### config.mk
export PLATFORM = asap7
export DESIGN_NAME = imm_extend_pipe
export DESIGN_NICKNAME = d
export VERILOG_FILES = /design/src/rtl/imm_extend_pipe.sv
export SDC_FILE = /design/constraint.sdc
export NUM_CORES = 1
export LEC_CHECK = 0
export ABC_AREA = 1
export BUFFER_PORTS_ARGS = -buffer_cell BUFx2_ASAP7_75t_R
export CAP_MARGIN = 10
export CORE_AREA = 1 1 13.6 13.8
export CORNER = TC
export CTS_CLUSTER_DIAMETER = 8
export CTS_CLUSTER_SIZE = 12
export DETAILED_ROUTE_END_ITERATION = 6
export DIE_AREA = 0 0 14.6 14.8
export PLACE_DENSITY = 0.57
export SYNTH_ARGS = -nofsm -noshare
export SYNTH_HDL_FRONTEND = slang
export SYNTH_SLANG_ARGS = --single-unit
### constraint.sdc
# times in ps, capacitances in fF
create_clock -name clk -period 360 [get_ports clk]
set_clock_uncertainty 10 [all_clocks]
set_input_delay 54 -clock clk [delete_from_list [all_inputs] [get_ports clk]]
set_output_delay 54 -clock clk [all_outputs]
set_load 0.5 [all_outputs]
### src/rtl/imm_extend_pipe.sv
// Pipelined immediate extender (sign/zero/upper/branch) with a 2-entry valid/ready skid FIFO.
// Optional input register stage before extension: define IMM_EXT_IN_REG_EN.
module imm_extend_pipe #(
  parameter int unsigned SIZE     = 32,
  parameter int unsigned IMM_SIZE = 16,
  parameter int unsigned BR_SHIFT = 2
) (
  input  logic                clk,
  input  logic                rst_n,
  input  logic                in_valid,
  output logic                in_ready,
  input  logic [IMM_SIZE-1:0] in_imm,
  input  logic [1:0]          in_mode,
  output logic                out_valid,
  input  logic                out_ready,
  output logic [SIZE-1:0]     out_data,
  output logic                out_neg
);

  localparam int unsigned PAD = SIZE - IMM_SIZE;

  typedef enum logic [1:0] {
    EMPTY,
    ONE,
    TWO
  } state_t;

  state_t state, state_nx;

  logic                live;
  logic                push;
  logic                pop;
  logic [IMM_SIZE-1:0] ext_imm;
  logic [1:0]          ext_mode;
  logic [SIZE-1:0]     ext_sext;
  logic [SIZE-1:0]     ext_val;
  logic                ext_neg;
  logic [SIZE-1:0]     data0;
  logic [SIZE-1:0]     data1;
  logic                neg0;
  logic                neg1;

  // Low for the cycle(s) rst_n is sampled low, so in_ready stays 0 through reset.
  always_ff @(posedge clk) begin
    if (!rst_n) live <= 1'b0;
    else        live <= 1'b1;
  end

`ifdef IMM_EXT_IN_REG_EN
  logic                stg_valid;
  logic [IMM_SIZE-1:0] stg_imm;
  logic [1:0]          stg_mode;

  // The stage can take a new entry unless it is occupied and blocked by a full FIFO.
  assign in_ready = live & ~(stg_valid & (state == TWO));
  assign push     = stg_valid & (state != TWO);
  assign ext_imm  = stg_imm;
  assign ext_mode = stg_mode;

  always_ff @(posedge clk) begin
    if (!rst_n) begin
      stg_valid <= 1'b0;
      stg_imm   <= '0;
      stg_mode  <= '0;
    end else if (in_valid && in_ready) begin
      stg_valid <= 1'b1;
      stg_imm   <= in_imm;
      stg_mode  <= in_mode;
    end else if (push) begin
      stg_valid <= 1'b0;
    end
  end
`else
  assign in_ready = live & (state != TWO);
  assign push     = in_valid & in_ready;
  assign ext_imm  = in_imm;
  assign ext_mode = in_mode;
`endif

  assign out_valid = (state != EMPTY);
  assign pop       = out_valid & out_ready;

  always_comb begin
    ext_sext = {{PAD{ext_imm[IMM_SIZE-1]}}, ext_imm};
    ext_neg  = ext_imm[IMM_SIZE-1];
    ext_val  = '0;
    case (ext_mode)
      2'b00:   ext_val = ext_sext;
      2'b01:   ext_val = {{PAD{1'b0}}, ext_imm};
      2'b10:   ext_val = {ext_imm, {PAD{1'b0}}};
      default: ext_val = ext_sext << BR_SHIFT;
    endcase
  end

  always_ff @(posedge clk) begin
    if (!rst_n) state <= EMPTY;
    else        state <= state_nx;
  end

  always_comb begin
    state_nx = state;
    case (state)
      EMPTY: if (push) state_nx = ONE;
      ONE: begin
        if (push && !pop)      state_nx = TWO;
        else if (pop && !push) state_nx = EMPTY;
      end
      TWO:     if (pop) state_nx = ONE;
      default: state_nx = EMPTY;
    endcase
  end

  // data0 is always the head; data1 only holds the second entry while in TWO.
  always_ff @(posedge clk) begin
    if (!rst_n) begin
      data0 <= '0;
      data1 <= '0;
      neg0  <= 1'b0;
      neg1  <= 1'b0;
    end else begin
      case (state)
        EMPTY: begin
          if (push) begin
            data0 <= ext_val;
            neg0  <= ext_neg;
          end
        end
        ONE: begin
          if (push && pop) begin
            data0 <= ext_val;
            neg0  <= ext_neg;
          end else if (push) begin
            data1 <= ext_val;
            neg1  <= ext_neg;
          end
        end
        TWO: begin
          if (pop) begin
            data0 <= data1;
            neg0  <= neg1;
          end
        end
        default: ;
      endcase
    end
  end

  assign out_data = data0;
  assign out_neg  = neg0;

endmodule
Yosys cells after proc, flatten, opt, wreduce, memory -nomap -nowiden --
Index checks and enable logic that the tools add are counted.
Storage, ports and cells: flip-flop bits (word level) 69, bits of input ports 22, output and inout bits 35, logic and storage cells 46
Cells by class: equality and inequality tests 9, multiplexer cells 15, bitwise logic cells 4, reduce and logical (&&, ||, !) cells 12
Operator list (count):
- one-hot mux 32 bit (3 select lines) | 2
- 2-to-1 mux 32 bit | 3
- 2-to-1 mux 2 bit | 4
- inequality test 2 bit (second input constant) | 4
- one-hot mux 2 bit (3 select lines) | 1
- AND reduction 3 bit | 2
- equality test 2 x 1 -> 1 bit (second input constant) | 2
- equality test 2 bit (second input constant) | 2
- logical NOT 2 bit | 2
- 2-to-1 mux 1 bit | 4
- AND reduction 4 bit | 1
- AND 1 bit | 3
- logical AND 1 bit | 3
- inequality test 3 bit (second input constant) | 1
- one-hot mux 1 bit (3 select lines) | 1
- nonzero test 3 bit | 1
- logical NOT 1 bit | 2
- nonzero test 2 bit | 1
- NOT 1 bit | 1

Longest topological paths before layout --
Gate-level depths: netlist of the first run.
depth in word-level cells 8, depth in mapped cells 8

Worst setup path after synthesis of the first run --
Ideal clock, no wire load.
path type flip-flop to flip-flop, start register state[0], end register data0[10] (netlist: out_data[10]), data arrival time 227.7 ps, required time 328.5 ps, setup slack 100.8 ps, cell stages (with the launch flop) 9, cells stage by stage DFFHQNx1 > BUFx4f > INVx4 > NOR2x2 > INVx2 > AOI21x1 > BUFx3 > OAI21x1 > AOI21x1
Between the ends: longest elaborated chain between the ends 6, elaborated cells between the ends (all ways) 15
RTL lines:
- from (decl) | line 28 | state_t state, state_nx;
- from (signal assigned) | line 97 | else state <= state_nx;
- inequality test 2 bit | line 74 | assign in_ready = live & (state != TWO);
- AND 1 bit | line 74
- AND 1 bit | line 75 | assign push = in_valid & in_ready;
- logical AND 1 bit | line 129 | if (push && pop) begin
- inequality test 2 bit (no line)
- AND reduction 4 bit (no line)
- to (signal assigned) | line 124 | data0 <= ext_val;
- to (signal assigned) | line 130 | data0 <= ext_val;
- to (signal assigned) | line 139 | data0 <= data1;
- to (decl) | line 38 | logic [SIZE-1:0] data0;
Several ways; a longest one is shown, not always the timed one. A chain may end at the register's enable or synchronous reset.

Worst setup path in the final report of the first run --
start register state[0], end output port in_ready
Between the ends: longest elaborated chain between the ends 2
RTL lines:
- inequality test 2 bit | line 74
- AND 1 bit | line 74
- to (decl) | line 11 | output logic in_ready,
No other way between the ends.

==> flow_summary_export.csv, run 1 <==
group,metric,value,unit
status,outcome,"finished, final reports clean",
setup_path,slowest_delay,83,ps
cells_and_area,layout_commonest_cell,"OAI21x1_ASAP7_75t_R",
route,avgRoutedWirePerCell,1.92,µm
setup_path,critical_path.startpoint_type,"flip-flop",
route,drtAntennaViolNets,0,
sta,maxClockFrequency,2.91,GHz
die,num_io_pins,57,
synthesis,ys_ff_latch,69,
clock_tree,cts_num_sinks,69,
cells_and_area,num-fill-cells,805,
sta,post-route-period-util,95.5,%
sta,timing.slew.headroom,55.0,%
synthesis,synthesis.nets,515,
setup_path,critical_path_class,"reg2out",
clock_tree,cts_hold_repair.buffers,0,
cells_and_area,final_core_utilization,43.0,%
setup_path,regToRegEndpoint,"out_data[27]$_SDFFE_PN0P_",
setup_path,worst_r2r_path_depth,7,
sta,totalNegativeSetupSlack,0,ps
hold_path,hold-path-cell-count,3,
clock_tree,clk_transition_reported_paths,21,ps
cells_and_area,post_route_cells_drive_above_1_share,27.4,%
clock_tree,ctsRootBufferMaster,"BUFx4_ASAP7_75t_R",
sta,number_of_setup_violations_in_the_final_report,0,
hold_path,min_from,"in_imm[15]",
synthesis,synth.avg_cell_area,0.125,µm²
route,detailroute.via_count,4096,
cells_and_area,leading_cell_types_in_the_layout_fill_and_taps_excluded,"OAI21x1_ASAP7_75t_R (78), DFFHQNx1_ASAP7_75t_R (68), AOI21x1_ASAP7_75t_R (65)",
die,placementRows,47,
setup_path,r2r_setup_slack,49,ps
sta,max_slew.worst_pin.slew,144,ps
clock_tree,cts-htree-levels,3,
synthesis,post-synth-top-area-cell,"DFFHQNx1_ASAP7_75t_R",
flow_run,maxCapViolations,0,
setup_path,beginning_of_the_worst_register_to_register_path,"state[0]$_SDFFE_PN0P_",
setup_path,worst-endpoint-required,296,ps
route,detail_route.vias_per_cell,6.50,
die,core_region_area,159,µm²
global_route,grt.total_usage,7.37,%
pwr,reported_leakage_power,0.0560,µW
sta,grt_setup_unrepaired,"no",
route,drt_pass1_iterations,4,
synthesis,syn-cell-area,61.7,µm²
route,first_drt_iteration_drcs,43,
cells_and_area,finish.instance_area,68.4,µm²
placed_design,post-place-ws,46.0,ps
hold_path,hold_class,"in2reg",
placed_design,detailedPlacementHpwl,886,µm
clock_tree,clk-insertion-delay-late,63,ps
clock_tree,post-cts-setup-buffers,0,
synthesis,share_of_synthesized_area_occupied_by_flip_flops_and_latches,32.6,%
global_route,gr-total-overflow,0,
synthesis,synthTopCellsByArea,"DFFHQNx1_ASAP7_75t_R (33%), OAI21x1_ASAP7_75t_R (15%), AOI21x1_ASAP7_75t_R (12%), NAND2x1_ASAP7_75t_R (6.7%), AOI211x1_ASAP7_75t_R (5.1%)",
setup_path,maximum_fanout_encountered_on_the_critical_timing_path,35,
sta,final_period_minus_worst_setup_slack,344,ps
setup_path,critPathLaunch,"state[0]$_SDFFE_PN0P_",
die,start_util,38.8,%
setup_path,worst_path_max_delay_cell,"DFFHQNx2_ASAP7_75t_R",
sta,report.final.slew_viol_count,0,
synthesis,synthDominantCellAreaShare,32.6,%
route,totalWireLength,1210,µm
sta,hold_viol_final,0,
clock_tree,clock_tree_from_tritoncts,"built",
global_route,grt_pass1_wl,1970,µm
pwr,power_density,7600,nW/µm²
sta,timing.final.ws_setup,16.2,ps
hold_path,worst_hold_endpoint,"neg1$_SDFFE_PN0P_",
cells_and_area,layout-area-overhead-vs-synth,10.7,%
cells_and_area,num-nets-final,555,
placed_design,gp_congestion,0.552,
die,die_height,14.8,µm
placed_design,buffer_ports.inserted,56,
synthesis,synthCells,493,
setup_path,crit_path_cell_trace,"INVx4 -> NOR2x2 -> BUFx5 -> NOR2x1 -> BUFx2",
placed_design,placed_area,66.7,µm²
clock_tree,cts_inserted_buffers,9,
synthesis,yosysWarningCount,1,
synthesis,synth.lib_cells_used.distinct,23,
global_route,grt_start_max_net_pins,36,
route,detailed_route_drc_error_count,0,
setup_path,end_kind,"output pin",
global_route,grt_pass1_vias,3932,
pwr,vdd.ir_drop.worst,2.08,mV
die,fp.dieW,14.6,µm
clock_tree,cts_buffer_depth,2,
setup_path,arrival,280,ps
die,die_area,216,µm²
cells_and_area,antenna_cells_inserted,0,
power breakdown:
part	total [µW]	switching, µW	internal (µW)
clock network	157	75.8	80.8
logic	115	71.8	43.5
registers	248	5.27	242
repair_timing:
action | CTS | global route
pin swaps | 0 | 0
endpoints found under the setup margin | 1 | 1
resized for setup | 3 | 1
layout make-up:
class	count	area (µm²)	area share, %
Sequential cell	69	20.1	29.5
Tap cell	94	2.74	4.01
Multi-Input combinational cell	323	35.7	52.3
Inverter	62	2.83	4.14
Timing Repair Buffer	68	5.28	7.72
Clock buffer	14	1.63	2.39
worst max-delay path by stage:
stage | to | slack, ps | cells after the start
4_1_cts | in_ready | 2 | 5
6_report | in_ready | 16 | 5
2_1_floorplan | out_data[10]$_SDFFE_PN0P_ | 101 | 8
3_3_place_gp | out_data[27]$_SDFFE_PN0P_ | 49 | 7
3_5_place_dp | out_data[27]$_SDFFE_PN0P_ | 46 | 7
5_1_grt | in_ready | 1 | 5
through the flow:
stage	std cells	hold slack, ps	total power (µW)
2_1_floorplan	493	33.4	351
3_3_place_gp	616	52.5	373
3_5_place_dp	616	53.0	374
4_1_cts	630	14.8	526
5_1_grt	630	14.2	538
6_report	630	16.9	520
worst max-delay path: cells and delay by family (launching register included):
family	cells	cell delay, ps
flip-flops	1	83
buffers and inverters	3	98
AND/OR/NAND/NOR	2	32
registers in the layout, indices dropped and copies added, names as in the netlist:
signal    count
data1        32
neg1          1
state         2
live          1
out_neg       1
out_data     32
kinds of logic after synthesis:
group	after synthesis	synth area share, %
AO/OA/AOI/OAI	186	36.2
XOR/XNOR	1	0.260
buffers and inverters	101	9.50
flip-flops	69	32.6
AND/OR/NAND/NOR	136	21.4
cell usage after synthesis:
| cell type | count |
|---|---|
| INVx1_ASAP7_75t_R | 58 |
| AND2x2_ASAP7_75t_R | 32 |
| NAND2x2_ASAP7_75t_R | 1 |
| AOI211x1_ASAP7_75t_R | 18 |
| NOR2x2_ASAP7_75t_R | 3 |
| INVx2_ASAP7_75t_R | 2 |
| DFFHQNx1_ASAP7_75t_R | 69 |
| NOR2x1_ASAP7_75t_R | 21 |
| NAND3x1_ASAP7_75t_R | 15 |
| OA21x2_ASAP7_75t_R | 21 |
| BUFx3_ASAP7_75t_R | 8 |
| OA211x2_ASAP7_75t_R | 1 |
| AO21x1_ASAP7_75t_R | 3 |
| INVx4_ASAP7_75t_R | 1 |
| NAND2x1_ASAP7_75t_R | 47 |
| AND3x1_ASAP7_75t_R | 14 |
| OAI21x1_ASAP7_75t_R | 78 |
| OR3x1_ASAP7_75t_R | 3 |
| BUFx2_ASAP7_75t_R | 29 |
| BUFx4f_ASAP7_75t_R | 2 |
| INVx3_ASAP7_75t_R | 1 |
| XOR2x2_ASAP7_75t_R | 1 |
| AOI21x1_ASAP7_75t_R | 65 |
per-layer routing:
metal	vias to the layer above	share of wire, %	GRT usage [%]	wire (µm)
M3	150	49	14.8	593
M2	2209	42	16.1	503
M5	0	3.1	2.07	37
M6	0	0	0	0
M1	1696	-	-	-
M7	-	0	0	0
M4	41	6.3	2.86	76
Note: power is estimated with default switching activity, not from simulation.
==> run 2, diff against run 1 <==
==> config.mk (replaced) <==
export PLATFORM = asap7
export DESIGN_NAME = imm_extend_pipe
export DESIGN_NICKNAME = d
export VERILOG_FILES = /design/src/rtl/imm_extend_pipe.sv
export SDC_FILE = /design/constraint.sdc
export NUM_CORES = 1
export LEC_CHECK = 0
export BUFFER_PORTS_ARGS = -buffer_cell BUFx2_ASAP7_75t_R
export CAP_MARGIN = 10
export CORE_AREA = 1 1 12 12.2
export CORNER = TC
export CTS_CLUSTER_DIAMETER = 8
export CTS_CLUSTER_SIZE = 12
export DETAILED_ROUTE_END_ITERATION = 6
export DIE_AREA = 0 0 13 13.2
export PLACE_DENSITY = 0.59
export SYNTH_ARGS = -nofsm -noshare
export SYNTH_HDL_FRONTEND = slang
export SYNTH_SLANG_ARGS = --single-unit
==> run 2 against run 1 <==
Against the previous run:
- clock-buffer cell count up 2
- non-clock buffer count down 8
- die area down 21%
- critical path type unchanged
- combinational power down 40%
==> flow_summary_export.csv, run 2 <==
group,metric,value,unit
synthesis,synth-main-ff-cell,"DFFHQNx1_ASAP7_75t_R",
die,die_area,172,µm²
pwr,vdd.ir_drop.worst,3.95,mV
setup_path,critical_path_class,"reg2out",
route,avgRoutedWirePerCell,1.88,µm
cells_and_area,final_core_utilization,44.2,%
global_route,grt_pass1_wl,1490,µm
setup_path,end_kind,"output pin",
die,core_region_area,121,µm²
global_route,gr-total-overflow,0,
setup_path,beginning_of_the_worst_register_to_register_path,"state[1]$_SDFFE_PN0P_",
sta,grt_setup_unrepaired,"no",
synthesis,synth_cell_count_leaders,"DFFHQNx1_ASAP7_75t_R (69), NAND2x1_ASAP7_75t_R (64), INVx1_ASAP7_75t_R (39)",
global_route,grt_pass1_vias,3057,
route,dr_wl_m3,408,µm
synthesis,share_of_synthesized_area_occupied_by_flip_flops_and_latches,42.5,%
route,detailed_route_drc_error_count,0,
setup_path,regToRegEndpoint,"data1[14]$_SDFFE_PN0P_",
cells_and_area,leading_cell_types_in_the_layout_fill_and_taps_excluded,"DFFHQNx1_ASAP7_75t_R (69), NAND2x1_ASAP7_75t_R (64), BUFx2_ASAP7_75t_R (60)",
die,fp.dieW,13,µm
sta,hold_viol_final,0,
setup_path,worst-endpoint-required,296,ps
status,outcome,"finished, final reports clean",
cells_and_area,layout-area-overhead-vs-synth,13.2,%
route,drtAntennaViolNets,0,
cells_and_area,post_route_cells_drive_above_1_share,39.4,%
cells_and_area,antenna_cells_inserted,0,
pwr,reported_leakage_power,0.0484,µW
cells_and_area,finish.instance_area,53.6,µm²
setup_path,r2r_setup_slack,49,ps
clock_tree,cts-htree-levels,3,
hold_path,hold_class,"in2reg",
flow_run,maxCapViolations,0,
placed_design,gp_congestion,0.546,
placed_design,post-place-ws,69.9,ps
hold_path,min_from,"out_ready",
clock_tree,clk-insertion-delay-late,62,ps
sta,worst_hold_slack,10.0,ps
setup_path,critical_path.startpoint_type,"flip-flop",
sta,timing.final.ws_setup,34.7,ps
die,die_height,13.2,µm
clock_tree,cts_num_sinks,69,
clock_tree,post_cts_resized,0,
placed_design,buffer_ports.inserted,56,
synthesis,synthTopCellsByArea,"DFFHQNx1_ASAP7_75t_R (42%), NAND2x1_ASAP7_75t_R (12%), OA211x2_ASAP7_75t_R (8.9%), AO32x1_ASAP7_75t_R (6.7%), OR2x2_ASAP7_75t_R (5.2%)",
sta,report.final.slew_viol_count,0,
pwr,power_density,8710,nW/µm²
clock_tree,cts_inserted_buffers,9,
cells_and_area,layout_commonest_cell,"DFFHQNx1_ASAP7_75t_R",
sta,timing.slew.headroom,56.6,%
setup_path,arrival,261,ps
synthesis,ys_ff_latch,69,
setup_path,maximum_fanout_encountered_on_the_critical_timing_path,10,
synthesis,ys_async_sr_fraction,0,%
setup_path,critPathLaunch,"state[0]$_SDFFE_PN0P_",
global_route,grt.total_usage,6.90,%
setup_path,critical_path.endpoint,"in_ready",
sta,number_of_setup_violations_in_the_final_report,0,
route,detail_route.vias_per_cell,6.63,
synthesis,yosysWarningCount,1,
setup_path,worst_r2r_path_depth,6,
placed_design,placed_area,52.0,µm²
synthesis,synthDominantCellAreaShare,42.5,%
die,placementRows,41,
synthesis,synthCells,364,
clock_tree,clk_transition_reported_paths,21,ps
sta,post-route-period-util,90.4,%
synthesis,most_frequent_cell_after_synthesis,"DFFHQNx1_ASAP7_75t_R",
sta,totalNegativeSetupSlack,0,ps
route,totalWireLength,932,µm
synthesis,synth.avg_cell_area,0.130,µm²
synthesis,synth.lib_cells_used.distinct,25,
clock_tree,post-cts-setup-buffers,0,
global_route,grt_start_max_net_pins,67,
clock_tree,cts_hold_repair.buffers,0,
clock_tree,clock_tree_from_tritoncts,"built",
synthesis,syn-cell-area,47.4,µm²
sta,final_period_minus_worst_setup_slack,325,ps
route,detailroute.via_count,3286,
synthesis,post-synth-top-area-cell,"DFFHQNx1_ASAP7_75t_R",
route,first_drt_iteration_drcs,107,
die,num_io_pins,57,
die,start_util,39.0,%
sta,maxClockFrequency,3.07,GHz
synthesis,synthesis.nets,386,
clock_tree,ctsRootBufferMaster,"BUFx4_ASAP7_75t_R",
placed_design,detailedPlacementHpwl,652,µm
route,drt_pass1_iterations,2,
sta,max_slew.worst_pin.slew,139,ps
cells_and_area,num-nets-final,431,
route,wirelength_m2,415,µm
clock_tree,cts_buffer_depth,2,
route,m4_wirelength,70,µm
## run 2: worst max-delay path: stages, from the launching register on
cell and delay, ps:
DFFHQNx1_ASAP7_75t_R 80, NAND2x1_ASAP7_75t_R 65, AND2x2_ASAP7_75t_R 36, BUFx2_ASAP7_75t_R 18
## run 2: layout make-up
cell class | instances | area (µm²)
repair buffers | 60 | 4.61
multi-input cells | 229 | 23.1
inverters | 40 | 1.76
flip-flops and latches | 69 | 20.1
clock buffers | 16 | 1.65
well taps | 82 | 2.39
fillers | 638 | 67.7
## run 2: report_power, final
part / leakage [µW] / switching [µW] / internal (µW)
Clock: 0.00193 / 75.5 / 77.3
Combinational: 0.0312 / 33.0 / 36.2
Sequential: 0.0153 / 4.54 / 240
## run 2: per-layer routing
| layer | GRT usage, % | vias to the layer above | part of all wire [%] |
|---|---|---|---|
| M1 | - | 1348 | - |
| M2 | 16.9 | 1739 | 45 |
| M3 | 11.8 | 156 | 44 |
| M4 | 2.52 | 43 | 7.5 |
| M5 | 3.02 | 0 | 4.1 |
| M6 | 0 | 0 | 0 |
| M7 | 0 | - | 0 |
## run 2: logic make-up after synthesis
| kind of cell | after synthesis | synth area share (%) |
|---|---|---|
| DFF | 69 | 42.5 |
| buffers and inverters | 66 | 8.77 |
| and+or+nand+nor | 122 | 23.4 |
| AOI/OAI and AO/OA | 107 | 25.4 |
## run 2: per-stage QoR
step / power (µW) / instances
after global placement: 324 / 480
after CTS: 470 / 496
final: 467 / 496
after detailed placement: 324 / 480
after floorplan: 306 / 364
after global routing: 483 / 496
## run 2: worst min-delay path by stage
stage          depth (start not counted)                        end
3_3_place_gp                           2  out_data[28]$_SDFFE_PN0P_
6_report                               3      state[1]$_SDFFE_PN0P_
2_1_floorplan                          0               live$_DFF_P_
3_5_place_dp                           2   out_data[4]$_SDFFE_PN0P_
5_1_grt                                3      state[1]$_SDFFE_PN0P_
4_1_cts                                3      state[1]$_SDFFE_PN0P_
==> run 3, diff against run 2 <==
--- a/config.mk
+++ b/config.mk
@@ -7,13 +7,13 @@
 export LEC_CHECK = 0
 export BUFFER_PORTS_ARGS = -buffer_cell BUFx2_ASAP7_75t_R
 export CAP_MARGIN = 10
-export CORE_AREA = 1 1 12 12.2
+export CORE_AREA = 1 1 12.6 15.1
 export CORNER = TC
 export CTS_CLUSTER_DIAMETER = 8
 export CTS_CLUSTER_SIZE = 12
 export DETAILED_ROUTE_END_ITERATION = 6
-export DIE_AREA = 0 0 13 13.2
-export PLACE_DENSITY = 0.59
+export DIE_AREA = 0 0 13.6 16.1
+export PLACE_DENSITY = 0.47
 export SYNTH_ARGS = -nofsm -noshare
 export SYNTH_HDL_FRONTEND = slang
 export SYNTH_SLANG_ARGS = --single-unit
==> constraint.sdc (replaced) <==
# times in ps, capacitances in fF
create_clock -name clk -period 360 [get_ports clk]
set_clock_uncertainty 10 [all_clocks]
set_input_delay 72 -clock clk [delete_from_list [all_inputs] [get_ports clk]]
set_output_delay 72 -clock clk [all_outputs]
set_load 0.5 [all_outputs]
==> run 3 against run 2 <==
Against the previous run:
- register-to-register slack improved by 5 ps
- worst setup slack worse by 18 ps
- maximum frequency down 5.1%
- sequential cell count unchanged
- critical path depth unchanged
- wire length up 15%
- global-route usage down 0.74 points
- cell count rose by 4.4%
- non-clock buffer count is 2 higher
- die area grew 28%
- critical endpoint unchanged
==> flow_summary_export.csv, run 3 (synthesis gave the netlist of run 2 again) <==
group,metric,value,unit
clock_tree,cts_num_sinks,69,
pwr,power_density,8740,nW/µm²
sta,grt_setup_unrepaired,"no",
placed_design,gp_congestion,0.544,
cells_and_area,antenna_cells_inserted,0,
route,detail_route.vias_per_cell,6.33,
route,totalWireLength,1070,µm
die,core_region_area,159,µm²
route,detailed_route_drc_error_count,0,
setup_path,worst-endpoint-required,278,ps
global_route,grt_pass1_vias,3190,
sta,max_slew.worst_pin.slew,101,ps
route,first_drt_iteration_drcs,122,
die,num_io_pins,57,
die,die_area,219,µm²
hold_path,hold_class,"in2reg",
pwr,reported_leakage_power,0.0491,µW
route,drtAntennaViolNets,0,
clock_tree,cts-htree-levels,3,
global_route,grt_start_max_net_pins,29,
clock_tree,cts_hold_repair.buffers,0,
cells_and_area,leading_cell_types_in_the_layout_fill_and_taps_excluded,"DFFHQNx1_ASAP7_75t_R (69), NAND2x1_ASAP7_75t_R (64), BUFx2_ASAP7_75t_R (59)",
sta,maxClockFrequency,2.92,GHz
sta,timing.slew.headroom,68.4,%
setup_path,end_kind,"output pin",
clock_tree,cts_buffer_depth,2,
status,outcome,"finished, final reports clean",
pwr,vdd.ir_drop.worst,1.81,mV
route,avgRoutedWirePerCell,2.06,µm
setup_path,critical_path.startpoint_type,"flip-flop",
cells_and_area,layout-area-overhead-vs-synth,15.1,%
setup_path,slowest_delay,79,ps
die,die_height,16.1,µm
sta,number_of_setup_violations_in_the_final_report,0,
setup_path,cp_num_buf_inv,1,
setup_path,cpLargestDelayFamily,"simple AND/OR/NAND/NOR gates",
sta,totalNegativeSetupSlack,0,ps
sta,final_period_minus_worst_setup_slack,343,ps
die,start_util,29.8,%
sta,hold_viol_final,0,
setup_path,arrival,261,ps
die,placementRows,51,
clock_tree,post-cts-setup-buffers,0,
sta,worst_hold_slack,19.1,ps
route,detailroute.via_count,3281,
setup_path,critical_path_class,"reg2out",
global_route,grt_pass1_wl,1660,µm
placed_design,buffer_ports.inserted,56,
cells_and_area,num-nets-final,433,
cells_and_area,layout_commonest_cell,"DFFHQNx1_ASAP7_75t_R",
global_route,gr-total-overflow,0,
sta,report.final.slew_viol_count,0,
clock_tree,clk-insertion-delay-late,64,ps
setup_path,worst_path_max_delay_cell,"DFFHQNx1_ASAP7_75t_R",
clock_tree,post_cts_resized,0,
route,drt_pass1_iterations,4,
clock_tree,ctsRootBufferMaster,"BUFx4_ASAP7_75t_R",
global_route,grt.total_usage,6.16,%
clock_tree,cts_inserted_buffers,9,
die,fp.dieW,13.6,µm
setup_path,maximum_fanout_encountered_on_the_critical_timing_path,10,
cells_and_area,post_route_cells_drive_above_1_share,39.7,%
clock_tree,clk_transition_reported_paths,22,ps
clock_tree,clock_tree_from_tritoncts,"built",
placed_design,detailedPlacementHpwl,751,µm
sta,post-route-period-util,95.2,%
flow_run,maxCapViolations,0,
setup_path,crit_path_cell_trace,"NAND2x1 -> AND2x2 -> BUFx2",
## run 3: cell types whose count changed in the layout (fill, tap and decap cells not counted)
cell | previous run | this run
INVx5_ASAP7_75t_R | 0 | 1
BUFx2_ASAP7_75t_R | 60 | 59
INVx3_ASAP7_75t_R | 0 | 1
BUFx10_ASAP7_75t_R | 1 | 2
BUFx3_ASAP7_75t_R | 1 | 2
BUFx4f_ASAP7_75t_R | 2 | 0
BUFx6f_ASAP7_75t_R | 3 | 4
## run 3: report_power, final
group	switching, µW	internal (µW)
logic	33.7	36.3
registers	4.58	240
clock network	82.8	78.9
## run 3: worst paths after layout
| kind | startpoint | cells after the start | slack [ps] | end |
|---|---|---|---|---|
| max reg2reg | state[1]$_SDFFE_PN0P_ | 6 | 54 | data1[15]$_SDFFE_PN0P_ |
| min | rst_n | 1 | 19 | live$_DFF_P_ |
| min reg2reg | out_data[15]$_SDFFE_PN0P_ | 2 | 53 | out_data[15]$_SDFFE_PN0P_ |
| max | state[0]$_SDFFE_PN0P_ | 3 | 17 | in_ready |
## run 3: metal layers
layer / track usage, % / vias up / wire length [µm]
M3: 11.6 / 129 / 504
M6: 0 / 0 / 0
M5: 3.03 / 0 / 52
M2: 13.3 / 1755 / 436
M1: - / 1352 / -
M7: 0 / - / 0
M4: 2.39 / 45 / 75
## run 3: metrics by stage
stage | setup slack, ps | util, % | cells | power, µW | instance area, µm²
final | 17.2 | 34.2 | 518 | 477 | 54.5
after global routing | 1.86 | 34.2 | 518 | 493 | 54.5
after CTS | 12.3 | 34.2 | 518 | 481 | 54.5
after detailed placement | 40.5 | 33.2 | 502 | 325 | 52.8
after global placement | 42.6 | 33.2 | 502 | 325 | 52.8
after floorplan | 90.9 | - | 364 | 306 | 47.4
## run 3: layout make-up
| type | count | area (µm²) |
|---|---|---|
| tap | 102 | 2.97 |
| sequential | 69 | 20.1 |
| clock inverter | 2 | 0.175 |
| fill | 794 | 105 |
| multi-input combinational | 229 | 23.1 |
| timing repair buffer | 62 | 4.84 |
| inverter | 40 | 1.76 |
| clock buffer | 14 | 1.55 |
